==> config.mk <==
export PLATFORM = asap7
export DESIGN_NAME = mac_cfg_sequencer
export DESIGN_NICKNAME = d
export VERILOG_FILES = /design/src/rtl/mac_cfg_sequencer.sv
export SDC_FILE = /design/constraint.sdc
export NUM_CORES = 1
export LEC_CHECK = 0
export ABC_CLOCK_PERIOD_IN_PS = 410
export BUFFER_PORTS_ARGS = -buffer_cell BUFx2_ASAP7_75t_R
export CELL_PAD_IN_SITES_DETAIL_PLACEMENT = 1
export CELL_PAD_IN_SITES_GLOBAL_PLACEMENT = 1
export CORE_AREA = 1.5 1.5 13.9 9.2
export CORNER = TC
export CTS_BUF_LIST = BUFx4_ASAP7_75t_R BUFx8_ASAP7_75t_R
export CTS_CLUSTER_DIAMETER = 25
export CTS_CLUSTER_SIZE = 30
export DETAILED_ROUTE_END_ITERATION = 16
export DIE_AREA = 0 0 15.4 10.7
export HOLD_SLACK_MARGIN = 8.0
export PLACE_DENSITY_LB_ADDON = 0.1
export SETUP_SLACK_MARGIN = 50.0
export SLEW_MARGIN = 20
export SYNTH_ARGS = -nofsm -noshare
export SYNTH_HDL_FRONTEND = slang
export SYNTH_SLANG_ARGS = --single-unit
export TNS_END_PERCENT = 10
==> constraint.sdc <==
# times in ps, capacitances in fF
create_clock -name clk -period 410 [get_ports clk]
set_clock_uncertainty 10 [all_clocks]
set_input_delay 0 -clock clk [delete_from_list [all_inputs] [get_ports clk]]
set_output_delay 0 -clock clk [all_outputs]
set_load 2 [all_outputs]
==> src/rtl/mac_cfg_sequencer.sv <==
// Ethernet MAC control-port sequencer: fixed bring-up writes, SW_RESET poll, enable, then host pass-through.
// Optional readback check of the address/frame-length registers when MAC_CFG_VERIFY_EN is defined.
module mac_cfg_sequencer #(
  parameter logic [47:0] MAC_ADDR   = 48'h02_00_00_00_00_01,
  parameter int          MAX_FRAME  = 1518,
  parameter int          POLL_LIMIT = 16,
  parameter logic [31:0] CMD_ENABLE = 32'h0000_0003
) (
  input  logic        clk,
  input  logic        reset,
  input  logic        start,
  output logic        done,
  output logic        error,
  output logic [7:0]  mac_addr,
  output logic        mac_rd,
  output logic        mac_wr,
  output logic [31:0] mac_wdata,
  input  logic [31:0] mac_rdata,
  input  logic        mac_busy,
  input  logic [7:0]  h_addr,
  input  logic        h_rd,
  input  logic        h_wr,
  input  logic [31:0] h_wdata,
  output logic [31:0] h_rdata,
  output logic        h_busy
);

  localparam logic [2:0] S_IDLE   = 3'd0;
  localparam logic [2:0] S_SEQ    = 3'd1;
  localparam logic [2:0] S_POLL   = 3'd2;
`ifdef MAC_CFG_VERIFY_EN
  localparam logic [2:0] S_VERIFY = 3'd3;
`endif
  localparam logic [2:0] S_EN     = 3'd4;
  localparam logic [2:0] S_DONE   = 3'd5;
  localparam logic [2:0] S_ERR    = 3'd6;

  // Station address: byte0 = MAC_ADDR[47:40] lands in the low byte of reg 0x03
  localparam logic [31:0] ADDR_LO = {MAC_ADDR[23:16], MAC_ADDR[31:24], MAC_ADDR[39:32], MAC_ADDR[47:40]};
  localparam logic [31:0] ADDR_HI = {16'h0, MAC_ADDR[7:0], MAC_ADDR[15:8]};
  localparam logic [31:0] FRM_LEN = 32'(MAX_FRAME);
  localparam logic [7:0]  POLL_LAST = 8'(POLL_LIMIT - 1);

  logic [2:0]  state;
  logic [2:0]  step;
  logic [7:0]  poll_cnt;
  logic        seq_rd, seq_wr;
  logic [7:0]  seq_addr;
  logic [31:0] seq_wdata;
  logic        restart_pend;

  logic        op_rd;
  logic [7:0]  op_addr;
  logic [31:0] op_wdata;

`ifdef MAC_CFG_VERIFY_EN
  logic [1:0]  vstep;
  logic [31:0] vexp;
  always_comb begin
    vexp = FRM_LEN;
    case (vstep)
      2'd0:    vexp = ADDR_LO;
      2'd1:    vexp = ADDR_HI;
      default: vexp = FRM_LEN;
    endcase
  end
`endif

  // Next own transfer for the current state/step
  always_comb begin
    op_rd    = 1'b0;
    op_addr  = 8'h02;
    op_wdata = 32'h0;
    case (state)
      S_SEQ: begin
        case (step)
          3'd0:    begin op_addr = 8'h02; op_wdata = 32'h0;       end
          3'd1:    begin op_addr = 8'h03; op_wdata = ADDR_LO;     end
          3'd2:    begin op_addr = 8'h04; op_wdata = ADDR_HI;     end
          3'd3:    begin op_addr = 8'h05; op_wdata = FRM_LEN;     end
          default: begin op_addr = 8'h02; op_wdata = 32'h2000;    end
        endcase
      end
      S_POLL: op_rd = 1'b1;
`ifdef MAC_CFG_VERIFY_EN
      S_VERIFY: begin
        op_rd   = 1'b1;
        op_addr = 8'h03 + {6'd0, vstep};
      end
`endif
      S_EN: op_wdata = CMD_ENABLE;
      default: ;
    endcase
  end

  wire host_pend = h_rd | h_wr;
  wire fwd       = (state == S_DONE) || (state == S_ERR);

  always_ff @(posedge clk) begin
    if (reset) begin
      state        <= S_IDLE;
      step         <= 3'd0;
      poll_cnt     <= 8'd0;
      seq_rd       <= 1'b0;
      seq_wr       <= 1'b0;
      seq_addr     <= 8'h0;
      seq_wdata    <= 32'h0;
      done         <= 1'b0;
      error        <= 1'b0;
      restart_pend <= 1'b0;
`ifdef MAC_CFG_VERIFY_EN
      vstep        <= 2'd0;
`endif
    end else begin
      case (state)
        S_IDLE: begin
          state     <= S_SEQ;
          step      <= 3'd0;
          seq_wr    <= 1'b1;
          seq_addr  <= 8'h02;
          seq_wdata <= 32'h0;
        end
        S_DONE, S_ERR: begin
          // A pending host access finishes before the port is taken back
          if ((start || restart_pend) && !(host_pend && mac_busy)) begin
            done         <= 1'b0;
            error        <= 1'b0;
            restart_pend <= 1'b0;
            state        <= S_SEQ;
            step         <= 3'd0;
            seq_wr       <= 1'b1;
            seq_addr     <= 8'h02;
            seq_wdata    <= 32'h0;
          end else if (start) begin
            restart_pend <= 1'b1;
          end
        end
        default: begin
          if (!seq_rd && !seq_wr) begin
            seq_rd    <= op_rd;
            seq_wr    <= !op_rd;
            seq_addr  <= op_addr;
            seq_wdata <= op_wdata;
          end else if (!mac_busy) begin
            seq_rd <= 1'b0;
            seq_wr <= 1'b0;
            case (state)
              S_SEQ: begin
                if (step == 3'd4) begin
                  state    <= S_POLL;
                  poll_cnt <= 8'd0;
                end else if (step == 3'd3) begin
`ifdef MAC_CFG_VERIFY_EN
                  state <= S_VERIFY;
                  vstep <= 2'd0;
`else
                  step  <= 3'd4;
`endif
                end else begin
                  step <= step + 3'd1;
                end
              end
              S_POLL: begin
                if (!mac_rdata[13]) begin
                  state <= S_EN;
                end else if (poll_cnt == POLL_LAST) begin
                  state <= S_ERR;
                  error <= 1'b1;
                end else begin
                  poll_cnt <= poll_cnt + 8'd1;
                end
              end
`ifdef MAC_CFG_VERIFY_EN
              S_VERIFY: begin
                if (mac_rdata != vexp) begin
                  state <= S_ERR;
                  error <= 1'b1;
                end else if (vstep == 2'd2) begin
                  state <= S_SEQ;
                  step  <= 3'd4;
                end else begin
                  vstep <= vstep + 2'd1;
                end
              end
`endif
              S_EN: begin
                state <= S_DONE;
                done  <= 1'b1;
              end
              default: ;
            endcase
          end
        end
      endcase
    end
  end

  // Host owns the port only once the sequence has finished or failed
  assign mac_rd    = fwd ? h_rd : seq_rd;
  assign mac_wr    = fwd ? (h_wr & ~h_rd) : seq_wr;
  assign mac_addr  = fwd ? h_addr : seq_addr;
  assign mac_wdata = fwd ? h_wdata : seq_wdata;
  assign h_busy    = fwd ? mac_busy : 1'b1;
  assign h_rdata   = mac_rdata;

endmodule

==> asap7_excerpts/config.mk <==
# Some lines of asap7/config.mk
# A value set with ?= is a default, which the design's own settings replace.
export DONT_USE_CELLS          = *x1p*_ASAP7* *xp*_ASAP7*
export DONT_USE_CELLS          += SDF* ICG*
export PLACE_DENSITY ?= 0.60
export MIN_ROUTING_LAYER       ?= M2
export MIN_CLK_ROUTING_LAYER   ?= M4
export MAX_ROUTING_LAYER       ?= M7
==> asap7_excerpts/tech.lef <==
# Some lines of asap7/lef/asap7_tech_1x_201209.lef
LAYER M2
  TYPE ROUTING ;
  DIRECTION HORIZONTAL ;
  WIDTH 0.018 ;
  PITCH 0.045 0.036 ;
END M2
LAYER M3
  TYPE ROUTING ;
  DIRECTION VERTICAL ;
  PITCH 0.036 ;
  WIDTH 0.018 ;
END M3
LAYER M4
  TYPE ROUTING ;
  DIRECTION HORIZONTAL ;
  PITCH 0.048 ;
  WIDTH 0.024 ;
END M4
LAYER M5
  TYPE ROUTING ;
  DIRECTION VERTICAL ;
  PITCH 0.048 ;
  WIDTH 0.024 ;
END M5
LAYER M6
  TYPE ROUTING ;
  DIRECTION HORIZONTAL ;
  PITCH 0.064 ;
  WIDTH 0.032 ;
END M6
LAYER M7
  TYPE ROUTING ;
  DIRECTION VERTICAL ;
  PITCH 0.064 ;
  WIDTH 0.032 ;
  TYPE ROUTING ;
  DIRECTION VERTICAL ;
END M7
# Some lines of asap7/lef/asap7sc7p5t_28_R_1x_220121a.lef
SITE asap7sc7p5t
  CLASS CORE ;
  SIZE 0.054 BY 0.270 ;
END asap7sc7p5t
==> asap7_excerpts/setRC.tcl <==
# Some lines of asap7/setRC.tcl
# kohm/um and fF/um, for estimates until the routed wires are extracted.
set_layer_rc -layer M2 -resistance 4.62311E-02 -capacitance 1.84542E-01
set_layer_rc -layer M3 -resistance 3.63251E-02 -capacitance 1.53955E-01
set_layer_rc -layer M4 -resistance 2.03083E-02 -capacitance 1.89434E-01
set_layer_rc -layer M5 -resistance 1.93005E-02 -capacitance 1.71593E-01
set_layer_rc -layer M6 -resistance 1.18619E-02 -capacitance 1.76146E-01
set_layer_rc -layer M7 -resistance 1.25311E-02 -capacitance 1.47030E-01
set_wire_rc -signal -resistance 3.23151E-02 -capacitance 1.73323E-01
set_wire_rc -clock -resistance 5.13971E-02 -capacitance 1.44549E-01
==> asap7_excerpts/cells.lib <==
/* Parts of the Liberty data used for synthesis and timing (excerpt, values as in the source). It
   holds, for a selection of cell families, the type with the most total area after synthesis. Some
   cells of the worst setup path after synthesis are included. Some of that path's arcs have their
   delay table, in full. Where several tables fit an arc's edges, the slowest sets its delay; tables
   that set no delay on this path are left out. Further tables are examples, with their first few
   index points only. Units and nominal conditions, the same in each file, are given once.
   Everything else is left out. */
/* asap7/lib/NLDM/asap7sc7p5t_AO_RVT_TT_nldm_211120.lib.gz */
library (asap7sc7p5t_AO_RVT_TT_nldm_211120) {
  delay_model : table_lookup;
  capacitive_load_unit (1,ff);
  leakage_power_unit : "1pW";
  time_unit : "1ps";
  voltage_unit : "1V";
  nom_temperature : 25;
  nom_voltage : 0.7;
  operating_conditions (PVT_0P7V_25C) {
    process : 1;
    temperature : 25;
    voltage : 0.7;
  }
  lu_table_template (delay_template_7x7_x1) {
    variable_1 : input_net_transition;
    variable_2 : total_output_net_capacitance;
  }
  cell (AOI22x1_ASAP7_75t_R) {
    area : 0.1458;
    pin (Y) {
      direction : output;
      function : "(!A1 * !B1) + (!A1 * !B2) + (!A2 * !B1) + (!A2 * !B2)";
      timing () {
        related_pin : "A1";
        timing_sense : negative_unate;
        timing_type : combinational;
        when : "(A2 * !B1 * B2)";
        cell_rise (delay_template_7x7_x1) {
          index_1 ("5, 10, 20, 40, 80, 160, 320");
          index_2 ("0.72, 1.44, 2.88, 5.76, 11.52, 23.04, 46.08");
          values ( \
            "11.9119, 14.7944, 20.4675, 31.5517, 53.8371, 98.3511, 187.298", \
            "13.4671, 16.2795, 21.9678, 33.1668, 55.4268, 99.8617, 188.826", \
            "16.7676, 19.6, 25.3211, 36.3943, 58.5969, 103.19, 192.053", \
            "21.9126, 25.5721, 31.938, 43.2274, 65.4232, 109.912, 199.118", \
            "28.8162, 33.653, 42.343, 56.1281, 79.0541, 123.412, 211.891", \
            "38.3388, 44.8957, 56.3302, 74.6588, 104.421, 150.916, 240.135", \
            "51.9331, 60.1786, 75.2712, 100.159, 138.981, 200.812, 295.481" \
          );
        }
      }
    }
    pin (A1) {
      direction : input;
      capacitance : 1.07125;
    }
    pin (A2) {
      direction : input;
      capacitance : 1.20547;
    }
    pin (B1) {
      direction : input;
      capacitance : 0.977455;
    }
    pin (B2) {
      direction : input;
      capacitance : 1.12135;
    }
  }
}
/* asap7/lib/NLDM/asap7sc7p5t_INVBUF_RVT_TT_nldm_220122.lib.gz */
library (asap7sc7p5t_INVBUF_RVT_TT_nldm_211120) {
  cell (BUFx2_ASAP7_75t_R) {
    area : 0.0729;
    leakage_power () {
      value : 136.426;
    }
    pin (Y) {
      direction : output;
      function : "A";
    }
    pin (A) {
      direction : input;
      capacitance : 0.534279;
    }
  }
}
/* asap7/lib/NLDM/asap7sc7p5t_OA_RVT_TT_nldm_211120.lib.gz */
library (asap7sc7p5t_OA_RVT_TT_nldm_211120) {
  lu_table_template (delay_template_7x7_x1) {
    variable_1 : input_net_transition;
    variable_2 : total_output_net_capacitance;
  }
  cell (OA21x2_ASAP7_75t_R) {
    area : 0.10206;
    pin (Y) {
      direction : output;
      function : "(A1 * B) + (A2 * B)";
      timing () {
        related_pin : "A1";
        timing_sense : positive_unate;
        timing_type : combinational;
        cell_rise (delay_template_7x7_x1) {
          index_1 ("5, 10, 20, 40, 80, 160, 320");
          index_2 ("1.44, 2.88, 5.76, 11.52, 23.04, 46.08, 92.16");
          values ( \
            "21.0349, 24.7127, 31.0961, 42.888, 65.8592, 111.526, 202.702", \
            "22.5516, 26.2269, 32.6024, 44.4034, 67.3865, 113.053, 204.213", \
            "25.8528, 29.4723, 35.859, 47.6353, 70.6087, 116.278, 207.46", \
            "31.4207, 35.1185, 41.488, 53.3278, 76.3307, 122.024, 213.208", \
            "39.0918, 42.889, 49.3248, 61.2205, 84.3366, 130.022, 221.215", \
            "49.5126, 53.5061, 60.0619, 71.9549, 95.0135, 140.977, 232.102", \
            "62.9081, 67.4055, 74.4146, 86.3333, 109.276, 155.125, 246.276" \
          );
        }
      }
    }
    pin (A1) {
      direction : input;
      capacitance : 0.554684;
    }
    pin (A2) {
      direction : input;
      capacitance : 0.584891;
    }
    pin (B) {
      direction : input;
      capacitance : 0.572654;
    }
  }
}
/* asap7/lib/NLDM/asap7sc7p5t_SEQ_RVT_TT_nldm_220123.lib */
library (asap7sc7p5t_SEQ_RVT_TT_nldm_220123) {
  power_lut_template (passive_power_template_7x1) {
    variable_1 : input_transition_time;
  }
  cell (DFFHQNx1_ASAP7_75t_R) {
    area : 0.2916;
    leakage_power () {
      value : 229.737;
    }
    pin (QN) {
      direction : output;
      function : "IQN";
    }
    pin (CLK) {
      direction : input;
      capacitance : 0.474736;
      internal_power () {
        when : "(!D * !QN)";
        fall_power (passive_power_template_7x1) {
          index_1 ("5, 10, 20");
          values ( \
            "0.573837, 0.570405, 0.564506" \
          );
        }
      }
    }
    pin (D) {
      direction : input;
      capacitance : 0.558822;
    }
    ff (IQN,IQNN) {
      clocked_on : "CLK";
      next_state : "!D";
    }
  }
}
/* asap7/lib/NLDM/asap7sc7p5t_SIMPLE_RVT_TT_nldm_211120.lib.gz */
library (asap7sc7p5t_SIMPLE_RVT_TT_nldm_211120) {
  lu_table_template (delay_template_7x7_x1) {
    variable_1 : input_net_transition;
    variable_2 : total_output_net_capacitance;
  }
  power_lut_template (power_template_7x7_x1) {
    variable_1 : input_transition_time;
    variable_2 : total_output_net_capacitance;
  }
  cell (AND3x1_ASAP7_75t_R) {
    area : 0.08748;
    leakage_power () {
      value : 100.76;
    }
    pin (Y) {
      direction : output;
      function : "(A * B * C)";
      internal_power () {
        related_pin : "C";
        rise_power (power_template_7x7_x1) {
          index_1 ("5, 10");
          index_2 ("0.72, 1.44, 2.88");
          values ( \
            "0.0961498, 0.100344, 0.104852", \
            "0.092988, 0.09699, 0.101525" \
          );
        }
      }
    }
    pin (A) {
      direction : input;
      capacitance : 0.589755;
    }
    pin (B) {
      direction : input;
      capacitance : 0.553015;
    }
    pin (C) {
      direction : input;
      capacitance : 0.55229;
    }
  }
  cell (AND5x1_ASAP7_75t_R) {
    area : 0.11664;
    pin (Y) {
      direction : output;
      function : "(A * B * C * D * E)";
      timing () {
        related_pin : "E";
        timing_sense : positive_unate;
        timing_type : combinational;
        cell_rise (delay_template_7x7_x1) {
          index_1 ("5, 10, 20, 40, 80, 160, 320");
          index_2 ("5.76, 11.52, 23.04, 46.08, 92.16, 184.32, 368.64");
          values ( \
            "60.6385, 84.1885, 129.857, 220.712, 402.285, 765.358, 1491.16", \
            "61.6169, 85.1596, 130.832, 221.673, 403.258, 766.331, 1492.13", \
            "63.2084, 86.7433, 132.407, 223.264, 404.848, 767.922, 1493.72", \
            "65.7611, 89.3145, 134.986, 225.854, 407.423, 770.498, 1496.3", \
            "69.8445, 93.4479, 139.169, 230.035, 411.609, 774.541, 1500.48", \
            "75.2529, 99.0913, 145.077, 236.026, 417.502, 780.467, 1506.36", \
            "82.703, 106.835, 152.879, 243.945, 425.784, 788.803, 1514.52" \
          );
        }
      }
    }
    pin (A) {
      direction : input;
      capacitance : 0.515454;
    }
    pin (B) {
      direction : input;
      capacitance : 0.467662;
    }
    pin (C) {
      direction : input;
      capacitance : 0.466734;
    }
    pin (D) {
      direction : input;
      capacitance : 0.468173;
    }
    pin (E) {
      direction : input;
      capacitance : 0.505024;
    }
  }
}
# == Word level (Yosys, flattened, before mapping) ==
# Cells that the tools add are included.
# totals
in_bits,78
out_inout_bits,77
elab_cells,126
ff_bits,59
# classes
muxes,53
reduce_logical,31
addsub,2
eq_ne,23
bitwise,7
# op_table
cell,count
32-bit 2-to-1 mux,3
32-bit case mux with 2 select lines,1
14-bit case mux with 4 select lines,1
8-bit 2-to-1 mux,6
3-bit 2-to-1 mux,13
8-bit case mux with 2 select lines,2
14-bit case mux with 2 select lines,1
1-bit 2-to-1 mux,19
3-bit case mux with 3 select lines,2
7-bit AND reduction,2
3-bit equality test (second input constant),4
3-bit case mux with 2 select lines,2
2-bit nonzero test,6
5-bit AND reduction,2
3-bit by 2-bit equality test with 1-bit output (second input constant),3
3-bit by 1-bit inequality test with 1-bit output (second input constant),3
8-bit by 1-bit adder with 8-bit output (second input constant),1
8-bit by 4-bit equality test with 1-bit output (second input constant),1
2-bit inequality test (second input constant),4
2-bit AND reduction,4
3-bit by 1-bit equality test with 1-bit output (second input constant),2
3-bit logical NOT,2
2-bit by 1-bit inequality test with 1-bit output (second input constant),3
1-bit case mux with 2 select lines,3
other kinds (15),26

# == Longest topological paths before layout ==
# logic_depth
ltp_word,7
depth_mapped,8
depth_no_buf,5

# == Least setup slack after synthesis ==
# OpenSTA, ideal clock, no wires.
# synth_timing
kind,register to register
from,reg state[0]
to,reg seq_addr[2]
t_required_ps,382.1
setup_ps,17.9
path_stages_with_launch,7
n_path_buf,1
period_less_slack_ps,292.6
setup_slack_ps,117.4
arrival_ps,264.6
path_cell_list,DFFHQNx1 BUFx6f XOR2x2 AND2x4 AOI22x1 AND5x1 OA21x2
# synth_via
elab_chain_cells,4
word_cells_on_any_way,11
classes_between,eq/ne: 4; mux: 3; reduce/logical: 4
# synth_rtl
item,line_no,source
start: declaration,44,logic [2:0] state;
start signal: assignment,101,state <= S_IDLE;
start signal: assignment,117,state <= S_SEQ;
start signal: assignment,129,state <= S_SEQ;
3-bit by 1-bit equality test with 1-bit output or 3-bit equality test (tied branches),"74, 115",
3-bit 2-to-1 mux or 2-bit OR reduction (tied branches),--,
8-bit 2-to-1 mux (tied with other cells),139,if (!seq_rd && !seq_wr) begin
8-bit case mux with 2 select lines or 2-bit AND reduction (tied branches),--,
end signal: assignment,142,seq_addr <= op_addr;
end: declaration,48,logic [7:0] seq_addr;
# Several ways; a longest one is shown, not always the timed one. The select of a mux whose other input is x is not followed.
# A chain may end at the register's enable or synchronous reset.

# == Final worst setup path ==
# layout_timing
from,reg state[2]
to,out mac_wdata[7]
# layout_via
elab_chain_cells,3
word_cells_on_any_way,4
classes_between,eq/ne: 2; mux: 1; reduce/logical: 1
# layout_rtl
item,line_no,source
3-bit equality test,97,wire fwd = (state == S_DONE) || (state == S_ERR);
1-bit logical OR *,97,
32-bit 2-to-1 mux *,202,assign mac_wdata = fwd ? h_wdata : seq_wdata;
end: declaration,17,"output logic [31:0] mac_wdata,"
# Every way passes the cells marked *; elsewhere a longest branch is shown, timed or not.

# == Use of the excerpt's cells after synthesis ==
# synth_cells_by_type
lib_cell,count,area_um2
DFFHQNx1,26,7.582
AND3x1,38,3.324
BUFx2,43,3.135
OA21x2,14,1.429
AND5x1,5,0.583
AOI22x1,1,0.146
other types (27),152,15.396
total,279,31.595

# == Worst setup path after synthesis, arc by arc ==
# OpenSTA, ideal clock, no wires.
# synth_path_start
kind,register to register
launch_clk_at_ps,0.0
# synth_arcs
lib_cell,pins,edge_in_out,input_slew_ps,load_fF,arc_delay_ps
DFFHQNx1,CLK->QN,rise->rise,0.0,4.83,67.0
BUFx6f,A->Y,rise->rise,53.1,7.21,30.5
XOR2x2,B->Y,rise->fall,16.2,3.99,34.1
AND2x4,B->Y,fall->fall,20.3,2.63,23.4
AOI22x1,A1->Y,fall->rise,9.4,6.23,34.8
AND5x1,E->Y,rise->rise,63.5,1.41,50.4
OA21x2,A1->Y,rise->rise,23.0,0.56,24.5
# synth_capture
arrival_ps,264.6
t_required_ps,382.1
setup_slack_ps,117.4

==> metrics.txt <==
final setup vio count=0; crit end category=output pin; RSZ-0062 raised after global routing=no; crit-path max cell delay=94 ps; most frequent cell after synthesis=BUFx2; Max-cap violations=0; WL final=1070 um; post-synth cell types=33; fmax=roughly 3000 MHz; DP HPWL=approximately 690 um; Final Hold Viols=0; die area=between 150 and 200 um^2; CP startpoint kind=flop; number of remaining DRC errors=0; vias in the first global route=3022; sequential share of power=26.9%; relative slew slack=63.9%; sequential area share after synthesis=24.0%; Detail Route Antenna Nets=0; internal power=0.000228 W; H-tree levels=1; Initial Util=33.8%; post-synthesis cell count=279; Pwr Total=0.000412 W; total track usage=7.58%; switching portion of total power=44.6%; clock latency on the worst-skew pair=56 ps; DR iter-0 viols=around 100; Die H=~11 um; n_diodes=0; maximum number of pins on one net before global-route repair=23; drt wl/cell=2.28 um; Pins Over Slew Limit=0; DRT Pass-1 Iters=2; top cells by area, synth=DFFHQNx1 (24%), AND3x1 (11%), BUFx2 (9.9%); I/O Pins=155; FP Rows=28; clock power share=a little under a tenth; Vias=around 3100; Reg-to-Reg Start=poll_cnt[0]$_SDFFE_PP0P_; combinational power share=63.7%; Overflow after GRT=0; CTS root buffer=BUFx4; share of the cycle needed by the critical path after routing=81.6%; Setup TNS=0 ps; Reg clk slew, reported paths=just under 30 ps; commonest cells in the netlist=BUFx2 (43), AND3x1 (38), DFFHQNx1 (26), AO21x1 (25), INVx1 (22); Power Dens Cells=9670 nW/um^2; slowest CP cell=DFFHQNx2; status=complete, no violations; IO buf count=around 90; P&R area growth vs syn=34.9%; Final Net Count=a little under 500; HP Class=primary input to flop; crit path time final=335 ps; Core Region=93.5 um^2; Async SR Flop Fraction=0%; yosys warns=1; RePlAce Congestion=0.561; Critical Path Source=state[2]$_SDFFE_PP0P_; CP arrival=325 ps; Crit Path Category=flop to output pin; Leak Pwr=40.2 nW; most used flip-flop cell after synthesis=DFFHQNx1; area share of the largest cell type after synthesis=24.0%; Synth Cell Area=31.6 um^2; maximum vdd drop=2.13 mV; CP Data Required Time=400 ps; crit path max fanout=22; CTS Sinks=26; Mapped Nets=357; fin util=45.6%; sw power=0.000184 W; clk buf depth=2; area leader, netlist=DFFHQNx1; Least-Margin Pin Slew=115 ps; FF+latch count, synth=26; ratio of cells with drive above 1 in the final layout=56.1%; cell-by-cell trace of the critical path=INVx2 -> AND2x4 -> NOR2x1 -> AO21x1 -> BUFx2; vias per cell=6.71; Post-Syn Area per Cell=0.113 um^2; r2r setup slk=84 ps; first-pass GRT wire length=between 1500 and 2000 um; Die W=15.4 um; worst hold start=mac_busy; CTS Buf Count=3; CTS tree=built
routing by layer:
| metal | up-vias | track usage, % | wire length [um] |
|---|---|---|---|
| M1 | 1224 | - | - |
| M2 | 1620 | 18.2 | 473 |
| M3 | 216 | 12.7 | 407 |
| M4 | 79 | 3.52 | 104 |
| M5 | 0 | 2.65 | 79 |
| M6 | 0 | 0 | 0 |
| M7 | - | 0 | 0 |
what timing repair did:
action,CTS,global route
pin swaps,1,0
hold endpoints to repair,46,0
setup buffers,3,0
hold buffers,81,0
gates resized for setup,2,1
endpoints found under the setup margin,11,6
cells by family after synthesis:
| logic type | synth area share, % |
|---|---|
| and+or+nand+nor | 29.0 |
| DFF | 24.0 |
| xor gates and xnor gates | 1.02 |
| AOI/OAI and AO/OA | 29.1 |
| buffers and inverters | 16.8 |
metrics by stage:
| stage | worst slack, ps | hold WS (ps) | cell area, um^2 | std cells |
|---|---|---|---|---|
| 2_1_floorplan | 117 | 3.73 | 31.6 | 279 |
| 3_3_place_gp | 72.0 | -9.96 | 36.0 | 380 |
| 3_5_place_dp | 69.1 | -9.96 | 36.0 | 380 |
| 4_1_cts | 62.7 | 9.67 | 42.6 | 468 |
| 5_1_grt | 65.1 | 13.4 | 42.6 | 468 |
| 6_report | 75.3 | 10.2 | 42.6 | 468 |
path summary, 6_finish.rpt:
path                            depth (start not counted)                         to
worst max-delay path                                    5               mac_wdata[7]
worst min-delay path                                    5          done$_SDFFE_PP0P_
worst max register to register                          7      state[1]$_SDFFE_PP0P_
worst min register to register                          1  seq_wdata[1]$_SDFFE_PP0P_
cells in the final DEF (no fill, tap or decap), types with 2 or more instances in the layout:
cell type,n
AO32x1,2
OR5x1,3
AND4x1,6
OA31x2,3
BUFx2,173
OAI21x1,5
AO21x1,25
AO221x1,2
DFFHQNx1,23
BUFx4,3
AOI211x1,7
BUFx3,6
OA211x2,9
NOR2x1,11
AND5x1,5
AND3x1,38
OR4x1,3
OR3x1,4
NAND2x1,12
NAND3x1,2
AND2x2,7
INVx1,22
DFFHQNx2,3
OR2x2,5
OA21x2,14
AOI21x1,10
final cells by class:
cell class / instances / area (um^2)
clock inverters: 1 / 0.0729
fillers: 725 / 50.9
repair buffers: 180 / 13.3
inverters: 23 / 1.02
well taps: 56 / 1.63
clock buffers: 3 / 0.306
multi-input cells: 179 / 18.7
flip-flops and latches: 26 / 7.63
worst max-delay path: cells and delay by family, from the launching register on:
family | cells | cell delay [ps]
buffers and inverters | 2 | 62
AND/OR/NAND/NOR | 2 | 76
AO/OA/AOI/OAI | 1 | 29
flip-flops | 1 | 94
power by group through the flow:
stage | combinational [W] | clock, W | sequential, W
6_report | 0.000263 | 0.0000389 | 0.000111
5_1_grt | 0.000276 | 0.0000419 | 0.000112
4_1_cts | 0.000262 | 0.0000400 | 0.000111
3_5_place_dp | 0.000230 | 0 | 0.000118
3_3_place_gp | 0.000231 | 0 | 0.000118
2_1_floorplan | 0.000212 | 0 | 0.000106
flip-flops by register name, indices dropped and copies added, names as in the netlist:
| register | cells |
|---|---|
| done | 1 |
| error | 1 |
| restart_pend | 1 |
| seq_wr | 1 |
| state | 3 |
| poll_cnt | 8 |
| seq_addr | 3 |
| step | 3 |
| seq_wdata | 4 |
| seq_rd | 1 |
No activity file was read; power rests on OpenSTA's default activity.
